### config.mk
export PLATFORM = ihp-sg13g2
export DESIGN_NAME = regs_wb_arbiter
export DESIGN_NICKNAME = d
export VERILOG_FILES = /design/src/rtl/regs_wb_arbiter.sv
export SDC_FILE = /design/constraint.sdc
export NUM_CORES = 1
export LEC_CHECK = 0
export BUFFER_PORTS_ARGS = -buffer_cell sg13g2_buf_4
export CORE_MARGIN = 20
export CORE_UTILIZATION = 58
export CTS_BUF_LIST = sg13g2_buf_16
export DETAILED_ROUTE_END_ITERATION = 10
export PLACE_DENSITY_LB_ADDON = 0.12
export SYNTH_ARGS = -nofsm -noshare
export SYNTH_HDL_FRONTEND = slang
export SYNTH_SLANG_ARGS = --single-unit
### constraint.sdc
create_clock -name clk -period 4.12 [get_ports clk]
set_input_delay 0.824 -clock clk [delete_from_list [all_inputs] [get_ports clk]]
set_output_delay 0.824 -clock clk [all_outputs]
set_load 0.02 [all_outputs]
### src/rtl/regs_wb_arbiter.sv
// regs_wb_arbiter
//   Shares the register-file write port between the in-order MemWB writeback
//   and NREQ late-completion requesters (divider, load-miss refill, ...).
//   The pipeline writeback has priority. Late requesters are served
//   round-robin in cycles where the port is otherwise free. A starvation
//   counter forces a one-cycle pipeline stall (FORCE state) so that a waiting
//   late requester is always served eventually.
//
// Ports
//   clk            clock, all logic on posedge
//   reset          synchronous, active-low reset
//   wb_write_in    MemWB writeback valid
//   wb_id_in       MemWB destination register index
//   wb_data_in     MemWB writeback data
//   req_valid_in   late request valid, one bit per requester
//   req_id_in      late destination indices, requester i at [32*i+31:32*i]
//   req_data_in    late data, same packing as req_id_in
//   req_ready_out  combinational grant, one-hot or zero
//   stall_out      registered; high during the FORCE cycle
//   regs_write_out register-file write enable (registered, latency 1)
//   regs_wr_id_out register-file write index (holds when no write)
//   regs_data_out  register-file write data (holds when no write)
//   err_out        sticky protocol-violation flag
module regs_wb_arbiter #(
  parameter int unsigned NREQ         = 2,
  parameter int unsigned STARVE_LIMIT = 4
) (
  input  logic               clk,
  input  logic               reset,
  input  logic               wb_write_in,
  input  logic [31:0]        wb_id_in,
  input  logic [31:0]        wb_data_in,
  input  logic [NREQ-1:0]    req_valid_in,
  input  logic [NREQ*32-1:0] req_id_in,
  input  logic [NREQ*32-1:0] req_data_in,
  output logic [NREQ-1:0]    req_ready_out,
  output logic               stall_out,
  output logic               regs_write_out,
  output logic [31:0]        regs_wr_id_out,
  output logic [31:0]        regs_data_out,
  output logic               err_out
);

  localparam int unsigned PTR_W = (NREQ > 1) ? $clog2(NREQ) : 1;

  typedef enum logic {
    ST_NORMAL = 1'b0,
    ST_FORCE  = 1'b1
  } state_e;

  state_e            state_q, state_d;
  logic [PTR_W-1:0]  rr_ptr_q, rr_ptr_d;
  logic [7:0]        starve_cnt_q, starve_cnt_d;
  logic              err_q, err_d;
  logic              regs_write_q, regs_write_d;
  logic [31:0]       regs_wr_id_q, regs_wr_id_d;
  logic [31:0]       regs_data_q, regs_data_d;

  logic              wb_wins;
  logic              grant_found;
  logic              late_grant;
  logic [PTR_W-1:0]  grant_idx;
  logic [PTR_W-1:0]  grant_next_ptr;
  logic [31:0]       grant_id;
  logic [31:0]       grant_data;
  logic [2*NREQ-1:0] valid_rot;

  // Round-robin scan. The valid vector is doubled and shifted down by
  // rr_ptr so that bit k of the result is requester (rr_ptr+k) mod NREQ;
  // this keeps every select index a loop constant.
  always_comb begin
    int unsigned idx;
    idx         = 0;
    wb_wins     = (state_q == ST_NORMAL) && wb_write_in && (wb_id_in != '0);
    grant_found = 1'b0;
    grant_idx   = '0;
    valid_rot   = {req_valid_in, req_valid_in} >> rr_ptr_q;
    for (int unsigned k = 0; k < NREQ; k++) begin
      if (!grant_found && valid_rot[k]) begin
        grant_found = 1'b1;
        idx         = (32'(rr_ptr_q) + k) % NREQ;
        grant_idx   = PTR_W'(idx);
      end
    end
    late_grant     = grant_found && !wb_wins;
    grant_next_ptr = PTR_W'((32'(grant_idx) + 1) % NREQ);
  end

  // Select the granted requester's id and data.
  always_comb begin
    grant_id   = '0;
    grant_data = '0;
    for (int unsigned k = 0; k < NREQ; k++) begin
      if (PTR_W'(k) == grant_idx) begin
        grant_id   = req_id_in[32*k +: 32];
        grant_data = req_data_in[32*k +: 32];
      end
    end
  end

  // A grant is withheld while reset is low so an in-flight handshake cannot
  // complete without its write.
  always_comb begin
    req_ready_out = '0;
    if (late_grant && reset) begin
      req_ready_out = NREQ'(1) << grant_idx;
    end
  end

  always_comb begin
    state_d      = ST_NORMAL;
    rr_ptr_d     = rr_ptr_q;
    starve_cnt_d = starve_cnt_q;
    err_d        = err_q;
    regs_write_d = 1'b0;
    regs_wr_id_d = regs_wr_id_q;
    regs_data_d  = regs_data_q;

    if (late_grant) begin
      rr_ptr_d     = grant_next_ptr;
      starve_cnt_d = '0;
      // Index 0 is accepted but never written.
      if (grant_id != '0) begin
        regs_write_d = 1'b1;
        regs_wr_id_d = grant_id;
        regs_data_d  = grant_data;
      end
    end else if (wb_wins) begin
      regs_write_d = 1'b1;
      regs_wr_id_d = wb_id_in;
      regs_data_d  = wb_data_in;
    end

    if (state_q == ST_FORCE) begin
      if (wb_write_in || !grant_found) begin
        err_d = 1'b1;
      end
    end else if (!late_grant && (req_valid_in != '0)) begin
      if (starve_cnt_q == 8'(STARVE_LIMIT - 1)) begin
        state_d      = ST_FORCE;
        starve_cnt_d = '0;
      end else begin
        starve_cnt_d = starve_cnt_q + 8'd1;
      end
    end
  end

  always_ff @(posedge clk) begin
    if (!reset) begin
      state_q      <= ST_NORMAL;
      rr_ptr_q     <= '0;
      starve_cnt_q <= '0;
      err_q        <= 1'b0;
      regs_write_q <= 1'b0;
      regs_wr_id_q <= '0;
      regs_data_q  <= '0;
    end else begin
      state_q      <= state_d;
      rr_ptr_q     <= rr_ptr_d;
      starve_cnt_q <= starve_cnt_d;
      err_q        <= err_d;
      regs_write_q <= regs_write_d;
      regs_wr_id_q <= regs_wr_id_d;
      regs_data_q  <= regs_data_d;
    end
  end

  assign stall_out      = (state_q == ST_FORCE);
  assign regs_write_out = regs_write_q;
  assign regs_wr_id_out = regs_wr_id_q;
  assign regs_data_out  = regs_data_q;
  assign err_out        = err_q;

endmodule

# Yosys cells after proc, flatten, opt, wreduce, memory -nomap -nowiden
# Index checks and enable logic that the tools add are counted.
[classes]
n_addsub = 3
n_eq_ne = 2
n_reduce_logical = 18
muxes = 21
bitwise_logic = 3
shifts = 2
[op_table]
columns = ["operator", "count"]
rows = [
  ["$mux W32", 8],
  ["$reduce_bool A32 Y1", 2],
  ["$mux W8", 4],
  ["$add A8 B1 Y8 const B", 1],
  ["$eq A8 B2 Y1 const B", 1],
  ["$mux W1", 8],
  ["$logic_and A1 B1 Y1", 6],
  ["$logic_not A1 Y1", 4],
  ["$reduce_and A2 Y1", 2],
  ["$reduce_bool A2 Y1", 2],
  ["$shr A4 B1 Y2", 1],
  ["$not A1 Y1", 3],
  ["$reduce_or A3 Y1", 1],
  ["$add A1 B1 Y1 const B", 2],
  ["$mux W2", 1],
  ["$ne A2 B1 Y1 const B", 1],
  ["$shl A1 B1 Y2 const A", 1],
  ["$logic_or A1 B1 Y1", 1],
]
[word_totals]
inputBits = 197
elab_cells = 56
output_inout_bits = 69
ff_bits = 76

# Depth between registers and ports, before layout
# Gate-level depths: netlist (run 1).
[logic_depth]
ltp_word = 10
ltp_mapped = 9
ltp_nobuf = 5

# Worst setup path after synthesis (run 1)
# OpenSTA, ideal clock, no wires.
[synth_timing]
kind = "input -> output"
start = "input port wb_id_in[27]"
end = "output port req_ready_out[0]"
arrival_time_ps = 1736
required_ps = 3296
path_buffers = 3
cell_stages = 7
path_slack_ps = 1560
path_cell_list = "nor4_2 and4_2 a21oi_2 buf_4 buf_16 buf_2 nor3_1"
[synth_via]
elab_chain_len = 6
[synth_lines]
columns = ["element", "line_no", "rtl"]
rows = [
  ["from (decl)", "31", "input logic [31:0] wb_id_in,"],
  ["$reduce_bool A32 Y1", "74", "wb_wins = (state_q == ST_NORMAL) && wb_write_in && (wb_id_in != '0);"],
  ["$logic_and A1 B1 Y1", "74", ""],
  ["$logic_not A1 Y1", "85", "late_grant = grant_found && !wb_wins;"],
  ["$logic_and A1 B1 Y1", "85", ""],
  ["$logic_and A1 B1 Y1", "105", "if (late_grant && reset) begin"],
  ["$mux W2", "105", ""],
  ["to (decl)", "36", "output logic [NREQ-1:0] req_ready_out,"],
]
# No other way between the ends.

# Worst setup path after layout (run 1)
[layout_timing]
start = "input port wb_id_in[5]"
end = "output port req_ready_out[1]"
# The elaborated chain is that of the path after synthesis.

==> results of run 1 <==
==> registers in the layout (all words and copies together), names as in the netlist <==
register        cells
err_out             1
regs_data_out      32
regs_wr_id_out     32
regs_write_out      1
rr_ptr_q            1
stall_out           1
starve_cnt_q        8
==> stage by stage <==
| stage | instance area, µm² | power [mW] | hold slack (ns) |
|---|---|---|---|
| CTS | 17500 | 2.41 | 0.301 |
| global placement | 16700 | 1.55 | 0.281 |
| detailed placement | 16700 | 1.56 | 0.293 |
| global route | 17500 | 2.48 | 0.325 |
| finish | 17500 | 2.41 | 0.299 |
| floorplan | 13300 | 1.32 | 0.301 |
==> cell families after synthesis <==
family	count (synthesis)	synth area share [%]
AND/OR/NAND/NOR	398	33.3
buffers and inverters	186	15.0
AO/OA/AOI/OAI	147	13.3
flip-flops	76	29.1
multiplexers	64	9.09
XOR/XNOR	2	0.227
other	1	0.0568
==> final timing paths <==
path | from | end | slack [ns] | cells past startpoint
max | wb_id_in[5] | req_ready_out[1] | 1.44 | 6
min | err_out | err_out | 0.30 | 2
max reg2reg | rr_ptr_q | regs_data_out[21] | 2.04 | 8
min reg2reg | err_out | err_out | 0.30 | 2
==> routing by layer <==
layer	wire (µm)	share of wire (%)
Metal4	2570	6.6
Metal2	19100	49
Metal5	79	0.20
Metal3	17300	44
==> power breakdown <==
group	internal [mW]	switching, mW
clock	0.597	0.251
combinational	0.238	0.232
sequential	1.06	0.0318
==> worst max-delay path, stage by stage <==
cell and delay [ns]:
buf_4 0.06, nor4_1 0.26, and4_2 0.26, a21oi_2 0.11, nor3_1 0.19, buf_4 0.16
==> cell type report <==
| type | instances | area (µm²) |
|---|---|---|
| inverters | 69 | 377 |
| tie cells | 76 | 552 |
| flip-flops and latches | 76 | 3720 |
| fillers | 885 | 3740 |
| clock inverters | 4 | 21.8 |
| multi-input cells | 611 | 7130 |
| repair buffers | 412 | 4920 |
| clock buffers | 17 | 771 |
==> cells in the mapped netlist <==
cell type  number
a21o_1          1
a21oi_1         9
a21oi_2         1
a221oi_1       64
a22oi_1         1
and2_1          6
and4_1          2
and4_2          1
buf_1          51
buf_16          8
buf_2          29
buf_4          16
buf_8          13
dfrbpq_1       76
inv_1          68
inv_2           1
mux2_1         64
nand2_1        10
nand2b_1        2
nand3_1       132
nand3b_1        1
nand4_1         7
nor2_1         69
nor2b_1         3
nor3_1          6
nor3_2          2
nor4_1        113
nor4_2         41
o21ai_1        71
or2_1           1
or3_1           2
tiehi           1
xor2_1          2
==> results.py, run 1 <==
metrics = {
    "outcome": {
        "status": "complete, but fails checks",
        "violations": "max-fanout violations",
    },
    "routing": {
        "wire_per_inst_um": 30.9,
        "avgViaCountPerCell": 6.54,
        "dr.pass1.iters": 5,
        "drc": 0,
        "drtIter0Drc": 747,
        "routed-via-count": 8275,
        "antenna_left": 0,
        "wl_mm": 39.0,
    },
    "global_route": {
        "grt_max_degree": 17,
        "top_usage_layer": "Metal2",
        "grt_antenna_before_repair": 0,
        "grt_pass1_wl_mm": 59.3,
        "grt_use_metal2_pct": 36.8,
        "use_metal4_pct": 0.564,
        "grtUsageTotal_pct": 14.5,
        "grtUsagemetal3_pct": 22.4,
        "grt.overflow.total": 0,
        "grt_pass1_vias": 8067,
    },
    "critical_path": {
        "start_kind": "input pin",
        "critPathMaxFanout": 4,
        "cp.required_ns": 3.30,
        "cp.arrival_ns": 1.86,
        "worstSetupEndpointType": "output pin",
        "crit_type": "input pin to output pin",
    },
    "power": {
        "p_leak_nw": 373,
        "peakVddDrop_uv": 4340,
        "powerDensity_mw_per_mm2": 138,
    },
    "timing": {
        "final.setup.worst_slack_ns": 1.44,
        "period_needed_ns": 2.68,
        "finalCritPeriodShare_pct": 65.1,
        "tns_ns": 0,
        "tightest_slew_ns": 0.441,
        "drv_fanout": 1,
        "slew_viol_final": 0,
        "rsz0062_at_grt": "no",
        "fmaxAchievable_mhz": 373,
        "finClkSkew_ns": 0.00376,
        "relSlewSlack_pct": 82.4,
        "setup_viol": 0,
        "finalHoldViolCount": 0,
    },
    "flow_run": {
        "maxCapViolations": 0,
    },
    "die": {
        "start_util_pct": 60.2,
        "io-pin-count": 266,
        "nWellTaps": 0,
        "die_w_um": 188,
        "dieArea_mm2": 0.0355,
        "rows": 38,
        "die_h_um": 188,
        "core_region_area_mm2": 0.0212,
    },
    "clocking": {
        "clock_path_buffers": 2,
        "cts_hold_buf": 0,
        "cts_resized": 0,
        "cts_root_buf": "buf_16",
        "numCtsBuffers": 17,
        "clkSinkCount": 76,
        "postCtsSetupBuffers": 0,
        "clk_pin_slew_ns": 0.02,
        "htree_levels": 4,
        "clkLatencyLatePin_ns": 0.21,
        "cts_tree": "done",
    },
    "yosys": {
        "yosys.area.top_type": "dfrbpq_1",
        "syn-cell-area_mm2": 0.0128,
        "synthTopCellsByArea": "dfrbpq_1 29%, nor4_1 9.6%, nand3_1 9.4%, mux2_1 9.1%, a221oi_1 7.3%",
        "ys_ff_latch": 76,
        "synth.distinct_cells": 33,
        "ys_seq_area_share_pct": 29.1,
        "ys_warn_count": 1,
        "postSynthCellCount": 874,
        "syn-mean-instance-area_um2": 14.6,
        "synth_top_area_share_pct": 29.1,
    },
    "final_layout": {
        "post-route-util_pct": 82.4,
        "final_nets": 1460,
        "antennaDiodeCount": 0,
        "mostFrequentLayoutCells": "265 x buf_4, 146 x buf_1, 132 x nand3_1, 113 x nor4_1",
        "syn2layout_area_growth_pct": 36.9,
        "final_common_cell": "buf_4",
        "final_cells": 1265,
        "drive_gt1_share_pct": 26.0,
    },
    "place": {
        "dpl.hpwl_mm": 32.3,
        "dp_cells": 1244,
        "gp_congestion": 0.616,
        "io_buffers": 265,
        "preCtsSetupSlack_ns": 1.28,
    },
    "hold_path": {
        "hold_class": "flop to flop",
    },
}
No activity file was read; power rests on OpenSTA's default activity.
==> inputs of run 2 (changes only) <==
--- a/config.mk
+++ b/config.mk
@@ -7,7 +7,7 @@
 export LEC_CHECK = 0
 export BUFFER_PORTS_ARGS = -buffer_cell sg13g2_buf_4
 export CORE_MARGIN = 20
-export CORE_UTILIZATION = 58
+export CORE_UTILIZATION = 54
 export CTS_BUF_LIST = sg13g2_buf_16
 export DETAILED_ROUTE_END_ITERATION = 10
 export PLACE_DENSITY_LB_ADDON = 0.12
==> constraint.sdc (replaced) <==
create_clock -name clk -period 2.7 [get_ports clk]
set_input_delay 0.54 -clock clk [delete_from_list [all_inputs] [get_ports clk]]
set_output_delay 0.54 -clock clk [all_outputs]
set_load 0.02 [all_outputs]
==> results.py, run 2 (synthesis results as in run 1) <==
metrics = {
    "hold_path": {
        "holdPathEnd": "err_out",
        "hp-start": "err_out",
        "hold_class": "flop to flop",
        "whs_path_depth": 2,
    },
    "timing": {
        "finClkSkew_ns": 0.00234,
        "period_needed_ns": 2.17,
        "tns_ns": 0,
        "drv_fanout": 1,
        "finalCritPeriodShare_pct": 80.2,
        "rsz0062_at_grt": "no",
        "slew_viol_final": 0,
        "setup_viol": 0,
        "fmaxAchievable_mhz": 462,
        "finalHoldViolCount": 0,
        "relSlewSlack_pct": 87.9,
        "tightest_slew_ns": 0.303,
    },
    "die": {
        "nWellTaps": 0,
        "core_region_area_mm2": 0.0226,
        "dieArea_mm2": 0.0376,
        "rows": 39,
        "die_w_um": 194,
        "io-pin-count": 266,
        "start_util_pct": 56.4,
        "die_h_um": 194,
    },
    "outcome": {
        "violations": "max-fanout violations",
        "status": "complete, but fails checks",
    },
    "routing": {
        "metal2Wirelength_mm": 18.9,
        "wire_per_inst_um": 30.3,
        "wl_metal4_mm": 1.99,
        "antenna_left": 0,
        "avgViaCountPerCell": 6.48,
        "drc": 0,
        "routed-via-count": 8269,
        "wl_metal3_mm": 17.7,
        "dr.pass1.iters": 5,
        "wl_mm": 38.7,
        "drtIter0Drc": 739,
    },
    "flow_run": {
        "maxCapViolations": 0,
    },
    "critical_path": {
        "cpMostUsedCell": "buf_4",
        "critPathMaxFanout": 7,
        "critical_path.cell_chain": "buf_4, nor4_1, and4_2, a21oi_2, nor3_1, buf_4",
        "worstSetupEndpointType": "output pin",
        "cp.required_ns": 2.16,
        "cpPeakStageDelay_ns": 0.28,
        "rr_worst_depth": 8,
        "r2r-end": "regs_wr_id_out[0]",
        "start_kind": "input pin",
        "crit_start": "wb_id_in[5]",
        "crit_type": "input pin to output pin",
        "crit_buf_inv": 2,
        "slowest_stage": "nor4_1",
        "regToRegStartpoint": "rr_ptr_q",
        "cp.arrival_ns": 1.63,
        "critical_path.top_delay_family": "simple AND/OR/NAND/NOR gates",
        "timing.reg2reg.setup_slack_ns": 0.88,
    },
    "clocking": {
        "htree_levels": 4,
        "cts_root_buf": "buf_16",
        "numCtsBuffers": 17,
        "clk_pin_slew_ns": 0.02,
        "clock_path_buffers": 2,
        "cts_hold_buf": 0,
        "cts_resized": 0,
        "clkLatencyLatePin_ns": 0.21,
        "postCtsSetupBuffers": 0,
        "clkSinkCount": 76,
        "cts_tree": "done",
    },
    "global_route": {
        "grt_max_degree": 17,
        "grt_pass1_vias": 8132,
        "grt_pass1_wl_mm": 57.4,
        "grt_antenna_before_repair": 0,
        "grtUsageTotal_pct": 13.5,
        "grt.overflow.total": 0,
    },
    "final_layout": {
        "final_nets": 1472,
        "mostFrequentLayoutCells": "265 x buf_4, 151 x buf_1, 132 x nand3_1, 113 x nor4_1",
        "antennaDiodeCount": 0,
        "final_common_cell": "buf_4",
        "drive_gt1_share_pct": 26.3,
        "final_cells": 1277,
        "syn2layout_area_growth_pct": 37.8,
    },
    "place": {
        "io_buffers": 265,
        "dpl.hpwl_mm": 32.4,
        "dp_cells": 1256,
        "gp_congestion": 0.603,
    },
    "power": {
        "p_leak_nw": 446,
        "peakVddDrop_uv": 12200,
        "powerDensity_mw_per_mm2": 208,
    },
}
-- run 2: final cells by class --
class	instances	area, µm²
clock inverters	4	21.8
repair buffers	424	5030
inverters	69	377
tie cells	76	552
flip-flops and latches	76	3720
fillers	1032	5040
clock buffers	17	771
multi-input cells	611	7130
-- run 2: tightest hold or removal path: stages, from the launching register on --
cell and delay [ns]:
dfrbpq_1 0.18, inv_1 0.03, a21oi_1 0.05
-- run 2: how the worst max path moves through the flow --
stage                             to  slack, ns  cells after the start
finish              req_ready_out[0]       0.53                      6
global route        req_ready_out[0]       0.49                      6
CTS                 req_ready_out[0]       0.56                      6
detailed placement  regs_data_out[4]       0.44                      8
global placement    regs_data_out[7]       0.50                      8
floorplan           req_ready_out[0]       0.71                      7
-- run 2: routing by layer --
layer / vias up / track usage, % / part of all wire [%]
Metal1: 4077 / - / -
Metal2: 3779 / 33.3 / 49
Metal3: 408 / 21.6 / 46
Metal4: 5 / 0.383 / 5.1
Metal5: - / 0 / 0.13
-- run 2: through the flow --
| step | hold slack [ns] | instance area [µm²] | setup WS, ns | utilization, % | total power, mW |
|---|---|---|---|---|---|
| detailed placement | 0.299 | 16800 | 0.436 | 74.3 | 2.38 |
| CTS | 0.305 | 17600 | 0.556 | 77.8 | 3.68 |
| finish | 0.301 | 17600 | 0.535 | 77.8 | 3.67 |
| floorplan | 0.301 | 13300 | 0.708 | - | 2.01 |
| global placement | 0.283 | 16800 | 0.504 | 74.3 | 2.37 |
| global route | 0.339 | 17600 | 0.494 | 77.8 | 3.79 |
-- run 2: report_power, final --
group	total [mW]	switching, mW	internal, mW
clock network	1.29	0.378	0.911
registers	1.66	0.0458	1.62
logic	0.718	0.351	0.367
total	3.67	0.775	2.89
==> inputs of run 3 (changes only) <==
==> constraint.sdc (replaced) <==
create_clock -name clk -period 2.2 [get_ports clk]
set_input_delay 0.44 -clock clk [delete_from_list [all_inputs] [get_ports clk]]
set_output_delay 0.44 -clock clk [all_outputs]
set_load 0.02 [all_outputs]
==> results.py, run 3 (synthesis results as in run 1) <==
metrics = {
    "clocking": {
        "cts_resized": 0,
        "clock_path_buffers": 2,
        "htree_levels": 4,
        "clk_pin_slew_ns": 0.02,
        "postCtsSetupBuffers": 0,
        "cts_root_buf": "buf_16",
        "cts_tree": "done",
        "clkLatencyLatePin_ns": 0.21,
        "cts_hold_buf": 0,
        "clkSinkCount": 76,
        "numCtsBuffers": 17,
    },
    "critical_path": {
        "cp.required_ns": 1.76,
        "rr_worst_depth": 8,
        "r2r-end": "regs_data_out[22]",
        "critPathCapture": "req_ready_out[0]",
        "cpPeakStageDelay_ns": 0.26,
        "timing.reg2reg.setup_slack_ns": 0.66,
        "crit_type": "input pin to output pin",
        "start_kind": "input pin",
        "crit_buf_inv": 2,
        "worstSetupEndpointType": "output pin",
        "cp.depth": 6,
        "critical_path.top_delay_family": "simple AND/OR/NAND/NOR gates",
        "cpMostUsedCell": "buf_4",
        "crit_start": "wb_id_in[5]",
        "critPathMaxFanout": 7,
        "regToRegStartpoint": "stall_out",
        "cp.arrival_ns": 1.58,
        "critical_path.cell_chain": "buf_4, nor4_1, and4_2, a21oi_2, nor3_1, buf_4",
        "slowest_stage": "and4_2",
    },
    "die": {
        "io-pin-count": 266,
        "start_util_pct": 56.4,
        "die_h_um": 194,
        "core_region_area_mm2": 0.0226,
        "dieArea_mm2": 0.0376,
        "rows": 39,
        "die_w_um": 194,
        "nWellTaps": 0,
    },
    "routing": {
        "wire_per_inst_um": 29.8,
        "dr.pass1.iters": 4,
        "drtIter0Drc": 784,
        "drc": 0,
        "wl_metal3_mm": 17.9,
        "metal2Wirelength_mm": 18.8,
        "wl_metal4_mm": 1.91,
        "routed-via-count": 8163,
        "antenna_left": 0,
        "avgViaCountPerCell": 6.30,
        "wl_mm": 38.6,
    },
    "final_layout": {
        "mostFrequentLayoutCells": "271 x buf_4, 159 x buf_1, 132 x nand3_1, 113 x nor4_1",
        "final_common_cell": "buf_4",
        "regArea_mm2": 0.00372,
        "drive_gt1_share_pct": 26.8,
        "fillers": 1012,
        "multi_input_area_mm2": 0.00713,
        "syn2layout_area_growth_pct": 39.5,
        "antennaDiodeCount": 0,
        "final_nets": 1491,
    },
    "place": {
        "io_buffers": 265,
        "dpl.hpwl_mm": 32.3,
        "gp_congestion": 0.597,
    },
    "global_route": {
        "grt_max_degree": 17,
        "grtUsageTotal_pct": 13.5,
        "grt_pass1_wl_mm": 57.7,
        "grt.overflow.total": 0,
        "grt_pass1_vias": 8316,
        "grt_antenna_before_repair": 0,
    },
    "timing": {
        "slew_viol_final": 0,
        "finalHoldViolCount": 0,
        "setup_viol": 0,
        "period_needed_ns": 2.02,
        "drv_fanout": 1,
        "rsz0062_at_grt": "no",
        "fmaxAchievable_mhz": 495,
        "tightest_slew_ns": 0.298,
        "finClkSkew_ns": 0.00290,
        "relSlewSlack_pct": 88.1,
        "finalCritPeriodShare_pct": 91.9,
        "tns_ns": 0,
        "fin_hold_ws_ns": 0.302,
    },
    "outcome": {
        "violations": "max-fanout violations",
        "status": "complete, but fails checks",
    },
    "power": {
        "peakVddDrop_uv": 5320,
        "p_leak_nw": 438,
        "powerDensity_mw_per_mm2": 253,
    },
    "hold_path": {
        "whs_path_depth": 2,
        "hold_class": "flop to flop",
    },
    "flow_run": {
        "maxCapViolations": 0,
    },
}
[run 3: worst min-delay path by stage]
stage                     slack, ns      from       end
after floorplan                0.30  rr_ptr_q  rr_ptr_q
after CTS                      0.30   err_out   err_out
final                          0.30   err_out   err_out
after global routing           0.33   err_out   err_out
after global placement         0.28   err_out   err_out
after detailed placement       0.30   err_out   err_out
[run 3: per-layer routing]
layer / GRT usage [%] / vias up / part of all wire, %
Metal1: - / 4115 / -
Metal2: 33.0 / 3714 / 49
Metal3: 22.2 / 329 / 46
Metal4: 0.167 / 5 / 5.0
Metal5: 0 / - / 0.044
[run 3: per-stage QoR]
step / power, mW / utilization (%) / area, µm² / setup slack [ns] / cells
final: 4.52 / 78.7 / 17800 / 0.179 / 1296
after floorplan: 2.47 / - / 13300 / 0.408 / 949
after CTS: 4.52 / 78.7 / 17800 / 0.188 / 1296
after detailed placement: 2.92 / 75.2 / 17000 / 0.142 / 1275
after global placement: 2.91 / 75.2 / 17000 / 0.172 / 1275
after global routing: 4.66 / 78.7 / 17800 / 0.134 / 1296
[run 3: power by group]
| group | switching [mW] | internal (mW) | total [mW] |
|---|---|---|---|
| sequential | 0.0565 | 1.98 | 2.04 |
| clock | 0.470 | 1.12 | 1.59 |
| combinational | 0.432 | 0.456 | 0.887 |
| total | 0.959 | 3.56 | 4.52 |
[run 3: layout make-up]
cell class | count | area share, %
Clock buffer | 17 | 4.33
Clock inverter | 4 | 0.122
Inverter | 69 | 2.12
Multi-Input combinational cell | 611 | 40.0
Sequential cell | 76 | 20.9
Tie cell | 76 | 3.09
Timing Repair Buffer | 443 | 29.4
[run 3: worst reg2reg max path, stage delays in order, from the launching register on]
cell,delay (ns)
dfrbpq_1,0.18
nor2b_1,0.14
inv_1,0.09
a21oi_2,0.16
buf_1,0.18
buf_1,0.17
buf_1,0.17
nor4_1,0.10
nor4_1,0.19
